This run uses the ASAP7 PDK with modified .lib files. The gates' delay, capacitance and power values were changed, so the results differ from those of the original ASAP7. The other PDK files (.lef, .gds, wire RC) are unchanged.

===== src/rtl/sr_register_bank.sv =====
// rtl/sr_register_bank.sv - clocked set/reset flag bank with edge pulses, popcount and conflict flag
// Selectable S=R=1 resolution replaces the forbidden state of the legacy NAND SR latch.
module sr_register_bank #(
  parameter int               WIDTH = 4,
  parameter int               MODE  = 0,
  parameter logic [WIDTH-1:0] INIT  = '0,
  parameter int               CW    = $clog2(WIDTH + 1)
) (
  input  logic             CLK,
  input  logic             RST,
  input  logic             EN,
  input  logic             CLR,
  input  logic [WIDTH-1:0] S,
  input  logic [WIDTH-1:0] R,
  output logic [WIDTH-1:0] Q,
  output logic [WIDTH-1:0] Q_BAR,
  output logic [WIDTH-1:0] RISE,
  output logic [WIDTH-1:0] FALL,
  output logic [CW-1:0]    COUNT,
  output logic             ANY,
  output logic             ALL,
  output logic             CONFLICT
);

  localparam int MODE_RESET_DOM = 0;
  localparam int MODE_SET_DOM   = 1;
  localparam int MODE_HOLD      = 2;

  logic [WIDTH-1:0] q_reg;
  logic [WIDTH-1:0] q_next;
  logic [WIDTH-1:0] rise_reg;
  logic [WIDTH-1:0] fall_reg;
  logic [CW-1:0]    count_reg;
  logic             conflict_reg;
  logic             conflict_next;

  function automatic logic [CW-1:0] popcount(input logic [WIDTH-1:0] v);
    logic [CW-1:0] c;
    c = '0;
    for (int i = 0; i < WIDTH; i++) begin
      c = c + CW'(v[i]);
    end
    return c;
  endfunction

  // S/R are only examined when EN is high and CLR is low, so X there cannot reach Q.
  always_comb begin
    q_next        = q_reg;
    conflict_next = 1'b0;
    if (CLR) begin
      q_next = '0;
    end else if (EN) begin
      conflict_next = |(S & R);
      for (int i = 0; i < WIDTH; i++) begin
        case ({S[i], R[i]})
          2'b10:   q_next[i] = 1'b1;
          2'b01:   q_next[i] = 1'b0;
          2'b11: begin
            case (MODE)
              MODE_RESET_DOM: q_next[i] = 1'b0;
              MODE_SET_DOM:   q_next[i] = 1'b1;
              MODE_HOLD:      q_next[i] = q_reg[i];
              default:        q_next[i] = ~q_reg[i];
            endcase
          end
          default: q_next[i] = q_reg[i];
        endcase
      end
    end
  end

  always_ff @(posedge CLK) begin
    if (RST) begin
      q_reg        <= INIT;
      rise_reg     <= '0;
      fall_reg     <= '0;
      count_reg    <= popcount(INIT);
      conflict_reg <= 1'b0;
    end else begin
      q_reg        <= q_next;
      rise_reg     <= ~q_reg & q_next;
      fall_reg     <= q_reg & ~q_next;
      count_reg    <= popcount(q_next);
      conflict_reg <= conflict_next;
    end
  end

  assign Q        = q_reg;
  assign Q_BAR    = ~q_reg;
  assign RISE     = rise_reg;
  assign FALL     = fall_reg;
  assign COUNT    = count_reg;
  assign ANY      = |q_reg;
  assign ALL      = &q_reg;
  assign CONFLICT = conflict_reg;

endmodule


===== config.mk =====
export PLATFORM = asap7
export DESIGN_NAME = sr_register_bank
export DESIGN_NICKNAME = d
export VERILOG_FILES = /design/src/rtl/sr_register_bank.sv
export SDC_FILE = /design/constraint.sdc
export NUM_CORES = 1
export LEC_CHECK = 0
export ABC_AREA = 0
export BUFFER_PORTS_ARGS = -buffer_cell BUFx2_ASAP7_75t_R
export CAP_MARGIN = 20
export CORE_ASPECT_RATIO = 0.6
export CORE_MARGIN = 1
export CORE_UTILIZATION = 35
export CORNER = WC
export DETAILED_ROUTE_END_ITERATION = 6
export PLACE_DENSITY = 0.6
export SYNTH_ARGS = -nofsm -noshare
export SYNTH_HDL_FRONTEND = slang
export SYNTH_SLANG_ARGS = --single-unit
export WC_NLDM_LIB_FILES = /design/modified/asap7sc7p5t_AO_RVT_SS_nldm_211120.lib /design/modified/asap7sc7p5t_INVBUF_RVT_SS_nldm_220122.lib /design/modified/asap7sc7p5t_OA_RVT_SS_nldm_211120.lib /design/modified/asap7sc7p5t_SIMPLE_RVT_SS_nldm_211120.lib /design/modified/asap7sc7p5t_SEQ_RVT_SS_nldm_220123.lib

===== constraint.sdc =====
# times in ps, capacitances in fF
create_clock -name CLK -period 880 [get_ports CLK]
set_input_delay 132 -clock CLK [delete_from_list [all_inputs] [get_ports CLK]]
set_output_delay 132 -clock CLK [all_outputs]
set_load 10 [all_outputs]

===== asap7_excerpts/config.mk =====
# Excerpt of asap7/config.mk
# The design's config.mk overrides what is set with ?=.
export DONT_USE_CELLS          = *x1p*_ASAP7* *xp*_ASAP7*
export DONT_USE_CELLS          += SDF* ICG*
export IO_PLACER_H             ?= M4
export IO_PLACER_V             ?= M5
export PLACE_DENSITY ?= 0.60
export MIN_ROUTING_LAYER       ?= M2
export MIN_CLK_ROUTING_LAYER   ?= M4
export MAX_ROUTING_LAYER       ?= M7

===== asap7_excerpts/tech.lef =====
# Excerpt of asap7/lef/asap7_tech_1x_201209.lef
LAYER M1
  TYPE ROUTING ;
  DIRECTION VERTICAL ;
  PITCH 0.036 ;
  WIDTH 0.018 ;
END M1
LAYER M2
  TYPE ROUTING ;
  DIRECTION HORIZONTAL ;
  WIDTH 0.018 ;
  PITCH 0.045 0.036 ;
END M2
LAYER M3
  TYPE ROUTING ;
  DIRECTION VERTICAL ;
  PITCH 0.036 ;
  WIDTH 0.018 ;
END M3
LAYER M4
  TYPE ROUTING ;
  DIRECTION HORIZONTAL ;
  PITCH 0.048 ;
  WIDTH 0.024 ;
END M4
LAYER M5
  TYPE ROUTING ;
  DIRECTION VERTICAL ;
  PITCH 0.048 ;
  WIDTH 0.024 ;
END M5
LAYER M6
  TYPE ROUTING ;
  DIRECTION HORIZONTAL ;
  PITCH 0.064 ;
  WIDTH 0.032 ;
END M6
LAYER M7
  TYPE ROUTING ;
  DIRECTION VERTICAL ;
  PITCH 0.064 ;
  WIDTH 0.032 ;
  TYPE ROUTING ;
  DIRECTION VERTICAL ;
END M7
# Excerpt of asap7/lef/asap7sc7p5t_28_R_1x_220121a.lef
SITE asap7sc7p5t
  CLASS CORE ;
  SIZE 0.054 BY 0.270 ;
END asap7sc7p5t

===== asap7_excerpts/setRC.tcl =====
# Excerpt of asap7/setRC.tcl
# Resistance in kohm and capacitance in fF, per um of wire. Final timing uses extracted values instead.
set_layer_rc -layer M2 -resistance 4.62311E-02 -capacitance 1.84542E-01
set_layer_rc -layer M3 -resistance 3.63251E-02 -capacitance 1.53955E-01
set_layer_rc -layer M4 -resistance 2.03083E-02 -capacitance 1.89434E-01
set_layer_rc -layer M5 -resistance 1.93005E-02 -capacitance 1.71593E-01
set_layer_rc -layer M6 -resistance 1.18619E-02 -capacitance 1.76146E-01
set_layer_rc -layer M7 -resistance 1.25311E-02 -capacitance 1.47030E-01
set_wire_rc -signal -resistance 3.23151E-02 -capacitance 1.73323E-01
set_wire_rc -clock -resistance 5.13971E-02 -capacitance 1.44549E-01

===== asap7_excerpts/modified/cells.lib =====
/* Modified .lib (not the original ASAP7 values) */
/* Excerpt of the modified library that the flow read. It holds, for a selection of cell families,
   the type with the most instances after synthesis of the first run. Some cells of the worst setup
   path after synthesis of the first run are included. Delay tables are given for some arcs of that
   path, cut to the rows and columns near its slews and loads. Of an arc's conditions, only those
   that set its delay on the path are kept. Further tables are examples, with their first few index
   points only. Units and nominal conditions, the same in each file, are given once. Everything else
   is left out. */
/* /design/modified/asap7sc7p5t_AO_RVT_SS_nldm_211120.lib (modified) */
library (asap7sc7p5t_AO_RVT_SS_nldm_211120) {
  delay_model : table_lookup;
  capacitive_load_unit (1,ff);
  leakage_power_unit : "1pW";
  time_unit : "1ps";
  voltage_unit : "1V";
  nom_voltage : 0.63;
  lu_table_template (delay_template_7x7_x1) {
    variable_1 : input_net_transition;
    variable_2 : total_output_net_capacitance;
  }
  cell (AO22x2_ASAP7_75t_R) {
    area : 0.1458;
    pin (Y) {
      direction : output;
      function : "(A1 * A2) + (B1 * B2)";
      timing () {
        related_pin : "B1";
        timing_sense : positive_unate;
        timing_type : combinational;
        when : "(!A1 * A2 * B2)";
        cell_fall (delay_template_7x7_x1) {
          index_1 ("10, 20, 40");
          index_2 ("1.44, 2.88");
          values ( \
            "29.6025, 33.5553", \
            "31.6617, 35.6108", \
            "36.3367, 40.2823" \
          );
        }
      }
    }
    pin (A1) {
      direction : input;
      capacitance : 0.423751;
    }
    pin (A2) {
      direction : input;
      capacitance : 0.465109;
    }
    pin (B1) {
      direction : input;
      capacitance : 0.453885;
    }
    pin (B2) {
      direction : input;
      capacitance : 0.48916;
    }
  }
  cell (AOI21x1_ASAP7_75t_R) {
    area : 0.11664;
    leakage_power () {
      value : 1284.23;
    }
    pin (Y) {
      direction : output;
      function : "(!A1 * !B) + (!A2 * !B)";
    }
    pin (A1) {
      direction : input;
      capacitance : 0.926505;
    }
    pin (A2) {
      direction : input;
      capacitance : 0.796817;
    }
    pin (B) {
      direction : input;
      capacitance : 0.959715;
    }
  }
}
/* /design/modified/asap7sc7p5t_INVBUF_RVT_SS_nldm_220122.lib (modified) */
library (asap7sc7p5t_INVBUF_RVT_SS_nldm_211120) {
  lu_table_template (delay_template_7x7_x1) {
    variable_1 : input_net_transition;
    variable_2 : total_output_net_capacitance;
  }
  power_lut_template (power_template_7x7_x1) {
    variable_1 : input_transition_time;
    variable_2 : total_output_net_capacitance;
  }
  cell (BUFx12f_ASAP7_75t_R) {
    area : 0.26244;
    pin (Y) {
      direction : output;
      function : "A";
      timing () {
        related_pin : "A";
        timing_sense : positive_unate;
        timing_type : combinational;
        cell_rise (delay_template_7x7_x1) {
          index_1 ("5, 10, 20");
          index_2 ("5.76, 11.52, 23.04");
          values ( \
            "13.3876, 15.9076, 20.3496", \
            "14.6054, 17.1261, 21.5655", \
            "16.9334, 19.4378, 23.8924" \
          );
        }
      }
    }
    pin (A) {
      direction : input;
      capacitance : 2.45864;
    }
  }
  cell (BUFx3_ASAP7_75t_R) {
    area : 0.08748;
    leakage_power () {
      value : 2404.52;
    }
    pin (Y) {
      direction : output;
      function : "A";
    }
    pin (A) {
      direction : input;
      capacitance : 0.664109;
    }
  }
  cell (INVx1_ASAP7_75t_R) {
    area : 0.04374;
    leakage_power () {
      value : 664.729;
    }
    pin (Y) {
      direction : output;
      function : "!A";
      internal_power () {
        related_pin : "A";
        rise_power (power_template_7x7_x1) {
          index_1 ("5, 10");
          index_2 ("0.72, 1.44, 2.88");
          values ( \
            "0.0757439, 0.0769132, 0.0777445", \
            "0.0735787, 0.0752454, 0.0762252" \
          );
        }
      }
    }
    pin (A) {
      direction : input;
      capacitance : 0.532465;
    }
  }
  cell (INVx2_ASAP7_75t_R) {
    area : 0.05832;
    pin (Y) {
      direction : output;
      function : "!A";
      timing () {
        related_pin : "A";
        timing_sense : negative_unate;
        timing_type : combinational;
        cell_rise (delay_template_7x7_x1) {
          index_1 ("10, 20, 40, 80");
          index_2 ("1.44, 2.88, 5.76");
          values ( \
            "10.0679, 14.4446, 22.9862", \
            "13.2756, 17.8376, 26.3752", \
            "17.5755, 23.9595, 33.2713", \
            "23.2183, 32.0627, 45.1749" \
          );
        }
      }
    }
    pin (A) {
      direction : input;
      capacitance : 1.02061;
    }
  }
}
/* /design/modified/asap7sc7p5t_OA_RVT_SS_nldm_211120.lib (modified) */
library (asap7sc7p5t_OA_RVT_SS_nldm_211120) {
  lu_table_template (delay_template_7x7_x1) {
    variable_1 : input_net_transition;
    variable_2 : total_output_net_capacitance;
  }
  cell (OAI21x1_ASAP7_75t_R) {
    area : 0.11664;
    leakage_power () {
      value : 1317.35;
    }
    pin (Y) {
      direction : output;
      function : "(!A1 * !A2) + (!B)";
      timing () {
        related_pin : "A1";
        timing_sense : negative_unate;
        timing_type : combinational;
        cell_rise (delay_template_7x7_x1) {
          index_1 ("5, 10, 20");
          index_2 ("0.72, 1.44, 2.88");
          values ( \
            "9.82287, 12.8624, 18.8481", \
            "10.7399, 13.765, 19.7937", \
            "12.7065, 15.7392, 21.779" \
          );
        }
      }
    }
    pin (A1) {
      direction : input;
      capacitance : 0.935698;
    }
    pin (A2) {
      direction : input;
      capacitance : 0.795674;
    }
    pin (B) {
      direction : input;
      capacitance : 1.06248;
    }
  }
}
/* /design/modified/asap7sc7p5t_SIMPLE_RVT_SS_nldm_211120.lib (modified) */
library (asap7sc7p5t_SIMPLE_RVT_SS_nldm_211120) {
  lu_table_template (delay_template_7x7_x1) {
    variable_1 : input_net_transition;
    variable_2 : total_output_net_capacitance;
  }
  power_lut_template (power_template_7x7_x1) {
    variable_1 : input_transition_time;
    variable_2 : total_output_net_capacitance;
  }
  cell (AND2x2_ASAP7_75t_R) {
    area : 0.08748;
    leakage_power () {
      value : 2348.8;
    }
    pin (Y) {
      direction : output;
      function : "(A * B)";
      timing () {
        related_pin : "A";
        timing_sense : positive_unate;
        timing_type : combinational;
        cell_rise (delay_template_7x7_x1) {
          index_1 ("5, 10");
          index_2 ("1.44, 2.88, 5.76");
          values ( \
            "22.0986, 26.5297, 34.334", \
            "23.2123, 27.6411, 35.4509" \
          );
        }
      }
    }
    pin (A) {
      direction : input;
      capacitance : 0.519095;
    }
    pin (B) {
      direction : input;
      capacitance : 0.56885;
    }
  }
  cell (FAx1_ASAP7_75t_R) {
    area : 0.20412;
    leakage_power () {
      value : 1810.66;
    }
    pin (CON) {
      direction : output;
      function : "(!A * !B) + (!A * !CI) + (!B * !CI)";
    }
    pin (SN) {
      direction : output;
      function : "(A * B * !CI) + (A * !B * CI) + (!A * B * CI) + (!A * !B * !CI)";
      timing () {
        related_pin : "B";
        timing_sense : non_unate;
        timing_type : combinational;
        cell_fall (delay_template_7x7_x1) {
          index_1 ("20, 40, 80");
          index_2 ("2.88, 5.76");
          values ( \
            "146.78, 246.393", \
            "152.91, 252.768", \
            "166.55, 266.476" \
          );
        }
      }
    }
    pin (A) {
      direction : input;
      capacitance : 2.30355;
    }
    pin (B) {
      direction : input;
      capacitance : 2.52048;
    }
    pin (CI) {
      direction : input;
      capacitance : 1.91266;
    }
  }
  cell (NAND2x1_ASAP7_75t_R) {
    area : 0.08748;
    leakage_power () {
      value : 1223.88;
    }
    pin (Y) {
      direction : output;
      function : "(!A) + (!B)";
      timing () {
        related_pin : "A";
        timing_sense : negative_unate;
        timing_type : combinational;
        cell_fall (delay_template_7x7_x1) {
          index_1 ("10, 20, 40");
          index_2 ("0.72, 1.44");
          values ( \
            "14.0777, 17.8526", \
            "17.1788, 21.1844", \
            "21.4418, 26.2425" \
          );
        }
      }
    }
    pin (A) {
      direction : input;
      capacitance : 0.952646;
    }
    pin (B) {
      direction : input;
      capacitance : 0.952177;
    }
  }
  cell (NOR2x1_ASAP7_75t_R) {
    area : 0.08748;
    leakage_power () {
      value : 1311.95;
    }
    pin (Y) {
      direction : output;
      function : "(!A * !B)";
      timing () {
        related_pin : "B";
        timing_sense : negative_unate;
        timing_type : combinational;
        cell_rise (delay_template_7x7_x1) {
          index_1 ("10, 20");
          index_2 ("1.44, 2.88");
          values ( \
            "20.271, 30.6014", \
            "23.5843, 33.9894" \
          );
        }
      }
    }
    pin (A) {
      direction : input;
      capacitance : 1.03423;
    }
    pin (B) {
      direction : input;
      capacitance : 1.05122;
    }
  }
  cell (OR3x1_ASAP7_75t_R) {
    area : 0.08748;
    leakage_power () {
      value : 1357.97;
    }
    pin (Y) {
      direction : output;
      function : "(A) + (B) + (C)";
      internal_power () {
        related_pin : "C";
        rise_power (power_template_7x7_x1) {
          index_1 ("5, 10");
          index_2 ("0.72, 1.44");
          values ( \
            "0.060636, 0.0628108", \
            "0.059424, 0.0615995" \
          );
        }
      }
    }
    pin (A) {
      direction : input;
      capacitance : 0.659015;
    }
    pin (B) {
      direction : input;
      capacitance : 0.613084;
    }
    pin (C) {
      direction : input;
      capacitance : 0.613709;
    }
  }
  cell (OR4x1_ASAP7_75t_R) {
    area : 0.10206;
    pin (Y) {
      direction : output;
      function : "(A) + (B) + (C) + (D)";
      timing () {
        related_pin : "B";
        timing_sense : positive_unate;
        timing_type : combinational;
        cell_fall (delay_template_7x7_x1) {
          index_1 ("80, 160, 320");
          index_2 ("0.72, 1.44, 2.88");
          values ( \
            "66.694, 73.026, 83.041", \
            "77.9417, 84.4246, 94.8654", \
            "96.542, 103.584, 114.335" \
          );
        }
      }
    }
    pin (A) {
      direction : input;
      capacitance : 0.664786;
    }
    pin (B) {
      direction : input;
      capacitance : 0.611856;
    }
    pin (C) {
      direction : input;
      capacitance : 0.607024;
    }
    pin (D) {
      direction : input;
      capacitance : 0.629935;
    }
  }
}
/* /design/modified/asap7sc7p5t_SEQ_RVT_SS_nldm_220123.lib (modified) */
library (asap7sc7p5t_SEQ_RVT_SS_nldm_220123) {
  lu_table_template (delay_template_7x7) {
    variable_1 : input_net_transition;
    variable_2 : total_output_net_capacitance;
  }
  power_lut_template (passive_power_template_7x1) {
    variable_1 : input_transition_time;
  }
  cell (DFFHQNx1_ASAP7_75t_R) {
    area : 0.2916;
    leakage_power () {
      value : 3714.92;
    }
    pin (QN) {
      direction : output;
      function : "IQN";
      timing () {
        related_pin : "CLK";
        timing_sense : non_unate;
        timing_type : rising_edge;
        cell_rise (delay_template_7x7) {
          index_1 ("5, 10, 20");
          index_2 ("0.72, 1.44");
          values ( \
            "60.6263, 67.3505", \
            "62.2164, 68.9361", \
            "65.455, 72.1704" \
          );
        }
      }
    }
    pin (CLK) {
      direction : input;
      capacitance : 0.607428;
      internal_power () {
        when : "(!D * !QN)";
        fall_power (passive_power_template_7x1) {
          index_1 ("5, 10, 20");
          values ( \
            "0.43325, 0.431231, 0.427298" \
          );
        }
      }
    }
    pin (D) {
      direction : input;
      capacitance : 0.713627;
    }
    ff (IQN,IQNN) {
      clocked_on : "CLK";
      next_state : "!D";
    }
  }
}

The following results are with the modified .lib, not the original.
* Cells and area after synthesis of the first run, for the excerpt's cell types *
cells by type
  library cell                  count  area (um^2)
  INVx1                         25     1.094
  DFFHQNx1                      16     4.666
  OR3x1                         7      0.612
  AOI21x1                       4      0.467
  NOR2x1                        4      0.350
  OAI21x1                       3      0.350
  AND2x2                        3      0.262
  NAND2x1                       3      0.262
  AO22x2                        2      0.292
  OR4x1                         2      0.204
  BUFx3                         2      0.175
  INVx2                         2      0.117
  BUFx12f                       1      0.262
  FAx1                          1      0.204
  types not in the excerpt (6)  8      1.006
  all cells                     83     10.323

* Slew, load and delay along the worst setup path after synthesis of the first run *
OpenSTA, ideal clock, no wires.

start of the path
  path kind = input to register
  input arrival = 132.0 ps

arcs
  library cell  arc      edge in and out  slew at the input (ps)  output load (fF)  arc delay (ps)
  BUFx12f       A to Y   rise to rise     0.0                     7.40              12.9
  NAND2x1       A to Y   rise to fall     10.2                    0.45              12.7
  AO22x2        B1 to Y  fall to fall     10.6                    1.66              30.3
  NOR2x1        B to Y   fall to rise     16.7                    2.52              30.3
  FAx1          B to SN  rise to fall     47.5                    4.01              194.5
  OR4x1         B to Y   fall to fall     149.1                   1.02              79.1
  INVx2         A to Y   fall to rise     28.2                    0.71              12.4

at the end point
  arrival time = 504.2 ps
  data required time = 855.2 ps
  setup slack = 351.1 ps

The following results are with the modified .lib, not the original.
==> results_dict.tcl, run 1 <==
set metrics [dict create \
    status "finished clean" \
    nets 131 \
    drive_gt1_share_pct 38.46 \
    powerDensity_mw_per_mm2 2833 \
    p_comb_share_pct 20.6 \
    wl_um 188 \
    slew_headroom_pct 23.04 \
    avgSynthCellArea_um2 0.1244 \
    clock.fmax_ghz 1.878 \
    finClkSkew_ps 3.489 \
    vias 762 \
    postSynthCellCount 83 \
    core_area_um2 28.21 \
    drc_errors 0 \
    place_area_um2 13.17 \
    root_buffer "BUFx2" \
    fin_crit_sh_pct 60.51 \
    cap_violations 0 \
    grt_pass1_vias 709 \
    cts_sinks 16 \
    period_minus_slack_ps 532.4 \
    fin_setup_tns_ps 0 \
    ys_warn_count 1 \
    clk_pin_slew_worst_paths_ps 35 \
    num_rows 15 \
    worst_pin_slew_ps 246.3 \
    ant_nets 0 \
    rsz0062_at_grt "no" \
    io_pins 34 \
    ctsHoldBuffers 0 \
    cts_tree "built" \
    n_antenna_cell 0 \
    clockPowerShare_pct 34.4 \
    final_cells 147 \
    dieArea_um2 55.93 \
    cts_buffer_depth 2 \
    critPathMaxStageDelay_ps 206 \
    ys_ff_latch 16 \
    die_w_um 9.011 \
    path_max_fanout 11 \
    drtPass1Iterations 2 \
    die_h_um 6.207 \
    netlist_area_um2 10.32 \
    grt_start_max_net_pins 12 \
    grt_pass1_wl_um 296 \
    hold_viol 0 \
    wl_m4_um 28 \
    end_kind "flop" \
    ir_drop_uv 579.6 \
    grt_overflow_total 0 \
    power_frac_seq_pct 45.0 \
    setup_violations 0 \
    cpLargestDelayFamily "adder cells" \
    stdcell_area_um2 13.53 \
    grt.total_usage_pct 4.532 \
    first_iter_violations 21 \
    dp_hpwl_um 161.2 \
    cp-start-kind "input port" \
    cts_setup_buffers 0 \
    dr_wl_m3_um 67 \
    required_ps 907 \
    cp_slowest_cell "FAx1" \
    worst_skew_pair.late_latency_ps 43 \
    io_buffers 33 \
    wl_per_cell_um 1.279 \
    p_sw_share_pct 31.73 \
    gp_congestion 0.4738 \
    initial_core_util_pct 36.59 \
    slew_violations 0 \
    holdWs_ps 103.0 \
    syn_to_final_growth_pct 31.07 \
    p_switching_w 0.00001217 \
    worst-path-buf-inv 2 \
    min_path_type "reg -> reg" \
    p_total_w 0.00003834 \
    ys_types 20 \
    viasPerCell 5.184 \
    p_leak_nw 163.1 \
    p_int_w 0.00002601 \
    critPathArrivalTime_ps 559 \
    cts_buffers 3 \
    worstPathCellList "BUFx2, NAND2x1, AO22x2, NOR2x1, FAx1, OR4x1, INVx2" \
    htree_levels 1 \
    synth-seq-area-share_pct 45.20 \
    place_inst 143 \
    critPathKind "in -> reg" \
    syn_nets 96 \
    r2r_setup_slack_ps 388 \
    cts_resized 0 \
    m2_length_um 79 \
]
[cell families after synthesis]
| kind of cell | share of synthesized area [%] |
|---|---|
| buf+inv | 15.96 |
| simple gates | 21.47 |
| compound gates | 15.40 |
| fa+ha+maj | 1.977 |
| flops | 45.20 |
[state kept, by name, summed over array words and instances, names as in the netlist]
name,count
Q,4
FALL,4
COUNT,3
CONFLICT,1
RISE,4
[worst register-to-register path, delay by kind of cell (launching register included)]
kind                       cells  stage delay, ps
adders and majority gates      1             206
AOI/OAI and AO/OA              1              41
DFF                            1              96
and+or+nand+nor                2             120
buffers and inverters          1              13
[cell type report]
type                    count  area (µm²)
clock buffers               4      0.3645
fillers                   157       14.68
inverters                  27       1.210
multi-input cells          37       4.010
flip-flops and latches     16       4.666
well taps                  30      0.8748
repair buffers             33       2.406
[synth_stat cells]
master    instances  share of area [%]
AOI21x1           4                4.5
INVx2             2                1.1
BUFx3             2                1.7
DFFHQNx1         16                 45
OAI21x1           3                3.4
AND4x1            2                2.0
NAND2x1           3                2.5
INVx1            25                 11
AOI221x1          1                2.0
OR4x1             2                2.0
AND3x1            2                1.7
AND2x2            3                2.5
NOR2x1            4                3.4
AO22x1            1                1.3
NOR2x2            1                1.4
AO22x2            2                2.8
FAx1              1                2.0
OR3x1             7                5.9
AO221x1           1                1.4
BUFx12f           1                2.5
[path summary, 6_finish.rpt]
kind                            startpoint       end  cells past startpoint
worst max-delay path                    EN  COUNT[2]                      7
worst min-delay path                  Q[1]   FALL[1]                      2
worst max register to register        Q[0]  COUNT[2]                      5
worst min register to register        Q[1]   FALL[1]                      2
[power by group through the flow]
stage	clock [W]	sequential [W]	combinational, W
6_report	0.0000132	0.0000172	0.00000789
5_1_grt	0.0000141	0.0000172	0.00000818
4_1_cts	0.0000134	0.0000172	0.00000793
3_5_place_dp	0	0.0000179	0.00000792
3_3_place_gp	0	0.0000179	0.00000788
2_1_floorplan	0	0.0000183	0.00000570
[layer usage]
layer  global-route usage, %  part of all wire (%)  vias up
M2                     10.40                    42      367
M6                         0                     0        0
M4                     2.959                    15       16
M5                     2.618                   6.4        0
M1                         -                     -      320
M7                         0                     0        -
M3                     6.721                    36       59
[stage by stage]
stage / utilization (%) / setup WS, ps
2_1_floorplan: - / 351.1
3_3_place_gp: 46.67 / 306.4
3_5_place_dp: 46.67 / 297.0
4_1_cts: 47.96 / 348.5
5_1_grt: 47.96 / 345.2
6_report: 47.96 / 347.6
[cells in the final DEF, fill, tap and decap left out]
master    instances
INVx1            25
BUFx2            36
BUFx6f            1
AND4x1            2
AO22x2            2
NOR2x1            4
OR4x1             2
DFFHQNx1         16
OR3x1             7
AO22x1            1
NOR2x2            1
NAND2x1           3
OAI21x1           3
AND3x1            2
FAx1              1
AO221x1           1
INVx2             2
AOI221x1          1
AND2x2            3
AOI21x1           4
Power figures use the tool's default switching activity.
==> inputs of run 2 (changes only) <==
--- a/config.mk
+++ b/config.mk
@@ -5,7 +5,7 @@
 export SDC_FILE = /design/constraint.sdc
 export NUM_CORES = 1
 export LEC_CHECK = 0
-export ABC_AREA = 0
+export ABC_AREA = 1
 export BUFFER_PORTS_ARGS = -buffer_cell BUFx2_ASAP7_75t_R
 export CAP_MARGIN = 20
 export CORE_ASPECT_RATIO = 0.6
@@ -13,7 +13,7 @@
 export CORE_UTILIZATION = 35
 export CORNER = WC
 export DETAILED_ROUTE_END_ITERATION = 6
-export PLACE_DENSITY = 0.6
+export PLACE_DENSITY = 0.59
 export SYNTH_ARGS = -nofsm -noshare
 export SYNTH_HDL_FRONTEND = slang
 export SYNTH_SLANG_ARGS = --single-unit
==> constraint.sdc (replaced) <==
# times in ps, capacitances in fF
create_clock -name CLK -period 555 [get_ports CLK]
set_input_delay 83.25 -clock CLK [delete_from_list [all_inputs] [get_ports CLK]]
set_output_delay 83.25 -clock CLK [all_outputs]
set_load 10 [all_outputs]
The following results are with the modified .lib, not the original.
==> results_dict.tcl, run 2 <==
set metrics [dict create \
    place_inst 148 \
    nets 136 \
    min-delay-start "RST" \
    first_iter_violations 8 \
    cp-start-kind "flop" \
    worst_pin_slew_ps 143.0 \
    seq_area_um2 4.666 \
    m2_length_um 88 \
    synth-seq-area-share_pct 41.94 \
    fin_setup_tns_ps 0 \
    cp-startpoint "Q[3]" \
    dieArea_um2 59.07 \
    drc_errors 0 \
    cts_buffer_depth 2 \
    drive_gt1_share_pct 48.36 \
    async_flop_share_pct 0 \
    cts_tree "built" \
    critPathKind "reg -> reg" \
    htree_levels 1 \
    slew_headroom_pct 55.31 \
    yosys.area_share.simple_pct 25.69 \
    grt.total_usage_pct 4.485 \
    die_w_um 9.278 \
    fin_crit_sh_pct 79.11 \
    grt_start_max_net_pins 12 \
    synth_area_leaders "DFFHQNx1 (42%), INVx1 (9.0%), AND3x4 (7.3%), OAI21x1 (5.2%), AOI21x1 (4.2%)" \
    dp_hpwl_um 169.9 \
    rsz0062_at_grt "no" \
    ant_nets 0 \
    slew_violations 0 \
    drtPass1Iterations 2 \
    ctsHoldBuffers 0 \
    synth_common_cells "INVx1 (23), DFFHQNx1 (16), OAI21x1 (5)" \
    yosys.area.top_type_share_pct 41.94 \
    syn_nets 100 \
    die_h_um 6.367 \
    cts_resized 0 \
    grt_pass1_vias 782 \
    ir_drop_uv 787.6 \
    cts_sinks 16 \
    path_max_fanout 5 \
    ys_warn_count 1 \
    top_layer_used "M5" \
    yosysTopAreaCell "DFFHQNx1" \
    required_ps 583 \
    end_kind "flop" \
    io_buffers 33 \
    synth_compound_area_share_pct 15.07 \
    worstPathCellList "INVx3, AO21x2, NAND2x2, INVx1, FAx1, INVx1, AND3x2, AND3x4" \
    wl_m4_um 20 \
    ys_ff_latch 16 \
    synth_fa_ha_area_share_pct 1.835 \
    hold_viol 0 \
    yosysMostFrequentCell "INVx1" \
    powerDensity_mw_per_mm2 4281 \
    core_area_um2 29.31 \
    worst-path-buf-inv 3 \
    period_minus_slack_ps 439.1 \
    cp_common_cell "INVx1" \
    netlist_area_um2 11.13 \
    avgSynthCellArea_um2 0.1279 \
    cpLargestDelayFamily "adder cells" \
    p_leak_nw 192.0 \
    grt_pass1_wl_um 333 \
    synth_comb_area_leader "simple AND/OR/NAND/NOR gates" \
    synthFlopType "DFFHQNx1" \
    worst_skew_pair.late_latency_ps 44 \
    wl_um 202 \
    place_area_um2 14.14 \
    cts_setup_buffers 0 \
    stdcell_area_um2 14.51 \
    multiInputGateArea_um2 4.739 \
    syn_to_final_growth_pct 30.40 \
    clock.fmax_ghz 2.278 \
    final_common_cell "BUFx2" \
    io_pins 34 \
    gp_congestion 0.4908 \
    grt_overflow_total 0 \
    cp_slowest_cell "FAx1" \
    initial_core_util_pct 37.96 \
    p_total_w 0.00006210 \
    setup_violations 0 \
    critPathArrivalTime_ps 467 \
    finClkSkew_ps 4.446 \
    postSynthCellCount 87 \
    dr_wl_m3_um 81 \
    n_antenna_cell 0 \
    status "finished clean" \
    root_buffer "BUFx2" \
    wl_per_cell_um 1.329 \
    num_rows 15 \
    final_cells 152 \
    most-common-layout-cells "BUFx2 (36), INVx1 (23), DFFHQNx1 (16)" \
    synth_xor_area_share_pct 0 \
    cap_violations 0 \
    fin_util_pct 49.50 \
    reg2reg_from "Q[3]" \
    cts_buffers 3 \
    nFillCells 153 \
    ys_types 22 \
    critPathMaxStageDelay_ps 119 \
    viasPerCell 5.013 \
    clk_pin_slew_worst_paths_ps 36 \
    min_path_type "in -> reg" \
    vias 762 \
]
==> run 2: final cells by class <==
class	instances	share of cell area, %
clock buffer	4	2.513
timing repair buffer	33	16.58
multi-input combinational	39	32.66
sequential	16	32.16
tap	30	6.030
inverter	30	10.05
==> run 2: stage by stage <==
stage / worst slack [ps] / hold WS (ps)
global placement: 113.8 / 90.59
CTS: 115.5 / 63.44
floorplan: 30.01 / 98.62
detailed placement: 106.4 / 91.95
global route: 96.63 / 63.62
finish: 115.9 / 63.32
==> run 2: metal layers <==
metal | GRT usage (%) | vias up
M1 | - | 330
M2 | 9.433 | 374
M3 | 7.389 | 39
M4 | 3.427 | 19
M5 | 2.053 | 0
M6 | 0 | 0
M7 | 0 | -
==> run 2: power breakdown <==
part	total, W	leakage, nW	switching, W	internal [W]
logic	0.0000138	138	0.00000915	0.00000451
clock network	0.0000211	4.81	0.0000106	0.0000105
registers	0.0000272	48.8	0.000000405	0.0000267
total	0.0000621	192	0.0000201	0.0000418
==> run 2: worst min-delay path: stages <==
cell,delay (ps)
BUFx2,13
AO21x1,18
NOR2x2,14
==> run 2: worst paths after layout <==
path               to  slack (ps)  cells past startpoint
max          COUNT[2]         116                      8
min          COUNT[0]          63                      3
max reg2reg  COUNT[2]         116                      8
min reg2reg   RISE[0]          90                      1
==> run 2: cells by family after synthesis <==
family | count (synthesis)
and+or+nand+nor | 23
adders and majority gates | 1
DFF | 16
buffers and inverters | 32
AOI/OAI and AO/OA | 15
==> inputs of run 3 (changes only) <==
==> constraint.sdc (replaced) <==
# times in ps, capacitances in fF
create_clock -name CLK -period 420 [get_ports CLK]
set_input_delay 63 -clock CLK [delete_from_list [all_inputs] [get_ports CLK]]
set_output_delay 63 -clock CLK [all_outputs]
set_load 10 [all_outputs]
The following results are with the modified .lib, not the original.
==> results_dict.tcl, run 3 (same netlist as run 2, synthesis figures left out) <==
set metrics [dict create \
    finClkSkew_ps 5.064 \
    holdWs_ps 45.30 \
    reg2reg_from "Q[0]" \
    min_path_type "in -> reg" \
    min-delay-start "RST" \
    final_cells 153 \
    grt_pass1_wl_um 327 \
    most-common-layout-cells "BUFx2 (37), INVx1 (23), DFFHQNx1 (13)" \
    die_h_um 6.367 \
    setup_violations 0 \
    slew_violations 0 \
    setup_ws_ps 20.96 \
    end_kind "flop" \
    syn_to_final_growth_pct 32.10 \
    wl_um 199 \
    cp_slowest_cell "FAx1" \
    stdcell_area_um2 14.70 \
    worst_skew_pair.late_latency_ps 44 \
    worstPathCellList "INVx5, AO21x1, NAND2x1, INVx1, FAx1, INVx1, AND3x2, AND3x4" \
    path_max_fanout 5 \
    viasPerCell 5.072 \
    first_iter_violations 7 \
    n_antenna_cell 0 \
    p_leak_nw 198.6 \
    clk_pin_slew_worst_paths_ps 34 \
    cts_setup_buffers 0 \
    m2_length_um 92 \
    cts_sinks 16 \
    cts_buffers 3 \
    worst_pin_slew_ps 150.9 \
    place_area_um2 14.33 \
    core_area_um2 29.31 \
    status "finished clean" \
    r2r_setup_slack_ps 21 \
    powerDensity_mw_per_mm2 5620 \
    rsz0062_at_grt "no" \
    worst-path-buf-inv 3 \
    critPathKind "reg -> reg" \
    p_int_w 0.00005560 \
    num_rows 15 \
    hold_viol 0 \
    period_minus_slack_ps 399.0 \
    cp_common_cell "INVx1" \
    place_inst 149 \
    dr_wl_m3_um 71 \
    die_w_um 9.278 \
    grt_pass1_vias 761 \
    cpLargestDelayFamily "adder cells" \
    dieArea_um2 59.07 \
    rr_endpoint "COUNT[2]" \
    required_ps 448 \
    ctsHoldBuffers 0 \
    cts_tree "built" \
    nets 137 \
    critPathMaxStageDelay_ps 97 \
    drtPass1Iterations 2 \
    cap_violations 0 \
    drc_errors 0 \
    io_pins 34 \
    fin_setup_tns_ps 0 \
    vias 776 \
    cts_buffer_depth 2 \
    p_sw_share_pct 32.44 \
    gp_congestion 0.4755 \
    initial_core_util_pct 37.96 \
    root_buffer "BUFx2" \
    critPathArrivalTime_ps 427 \
    ant_nets 0 \
    drive_gt1_share_pct 51.22 \
    cp-start-kind "flop" \
    final_common_cell "BUFx2" \
    wl_m4_um 21 \
    clock.fmax_ghz 2.506 \
    p_comb_share_pct 22.5 \
    p_switching_w 0.00002679 \
    cts_resized 0 \
    wl_per_cell_um 1.301 \
    hold_path_depth 3 \
    slew_headroom_pct 52.83 \
    ir_drop_uv 1134 \
    fin_crit_sh_pct 95.01 \
    grt.total_usage_pct 4.446 \
    grt_start_max_net_pins 12 \
    htree_levels 1 \
    r2r_cells 8 \
    dp_hpwl_um 170.6 \
    pre_cts_ws_ps 21.50 \
    clockPowerShare_pct 33.9 \
    power_frac_seq_pct 43.6 \
    grt_overflow_total 0 \
    io_buffers 33 \
    hold_path_end "COUNT[0]" \
]
## run 3: routing by layer
layer / share of wire, % / GRT usage, % / up-vias
M7: 0 / 0 / -
M6: 0 / 0 / 0
M5: 7.0 / 2.126 / 0
M4: 11 / 3.496 / 17
M3: 36 / 7.066 / 47
M2: 46 / 9.477 / 380
M1: - / - / 332
## run 3: layout make-up
cell class,count,area [µm²]
clock buffers,4,0.3645
multi-input cells,39,4.739
well taps,30,0.8748
flip-flops and latches,16,4.709
inverters,30,1.531
fillers,168,14.61
repair buffers,34,2.479
## run 3: worst max path at each step
| stage | slack (ps) | depth (start not counted) | to | start |
|---|---|---|---|---|
| finish | 21 | 8 | COUNT[2] | Q[0] |
| global route | 4 | 8 | COUNT[2] | Q[0] |
| CTS | 19 | 8 | COUNT[2] | Q[0] |
| detailed placement | 22 | 8 | COUNT[2] | Q[0] |
| global placement | 24 | 8 | COUNT[2] | Q[0] |
| floorplan | -59 | 8 | COUNT[2] | Q[1] |
## run 3: metrics by stage
stage,utilization [%],power [W]
detailed placement,48.91,0.00005603
finish,50.15,0.00008259
floorplan,-,0.00005131
global route,50.15,0.00008506
CTS,50.15,0.00008342
global placement,48.91,0.00005591
## run 3: tightest hold or removal path, delay by kind of cell
kind / cells / cell delay, ps
AND/OR/NAND/NOR: 1 / 14
buffers and inverters: 1 / 14
AO/OA/AOI/OAI: 1 / 18
## run 3: power by group through the flow
stage	sequential, W	combinational (W)	clock (W)
after floorplan	0.0000383	0.0000130	0
after global placement	0.0000373	0.0000186	0
after detailed placement	0.0000374	0.0000187	0
after CTS	0.0000360	0.0000187	0.0000287
after global routing	0.0000360	0.0000193	0.0000297
final	0.0000360	0.0000185	0.0000280
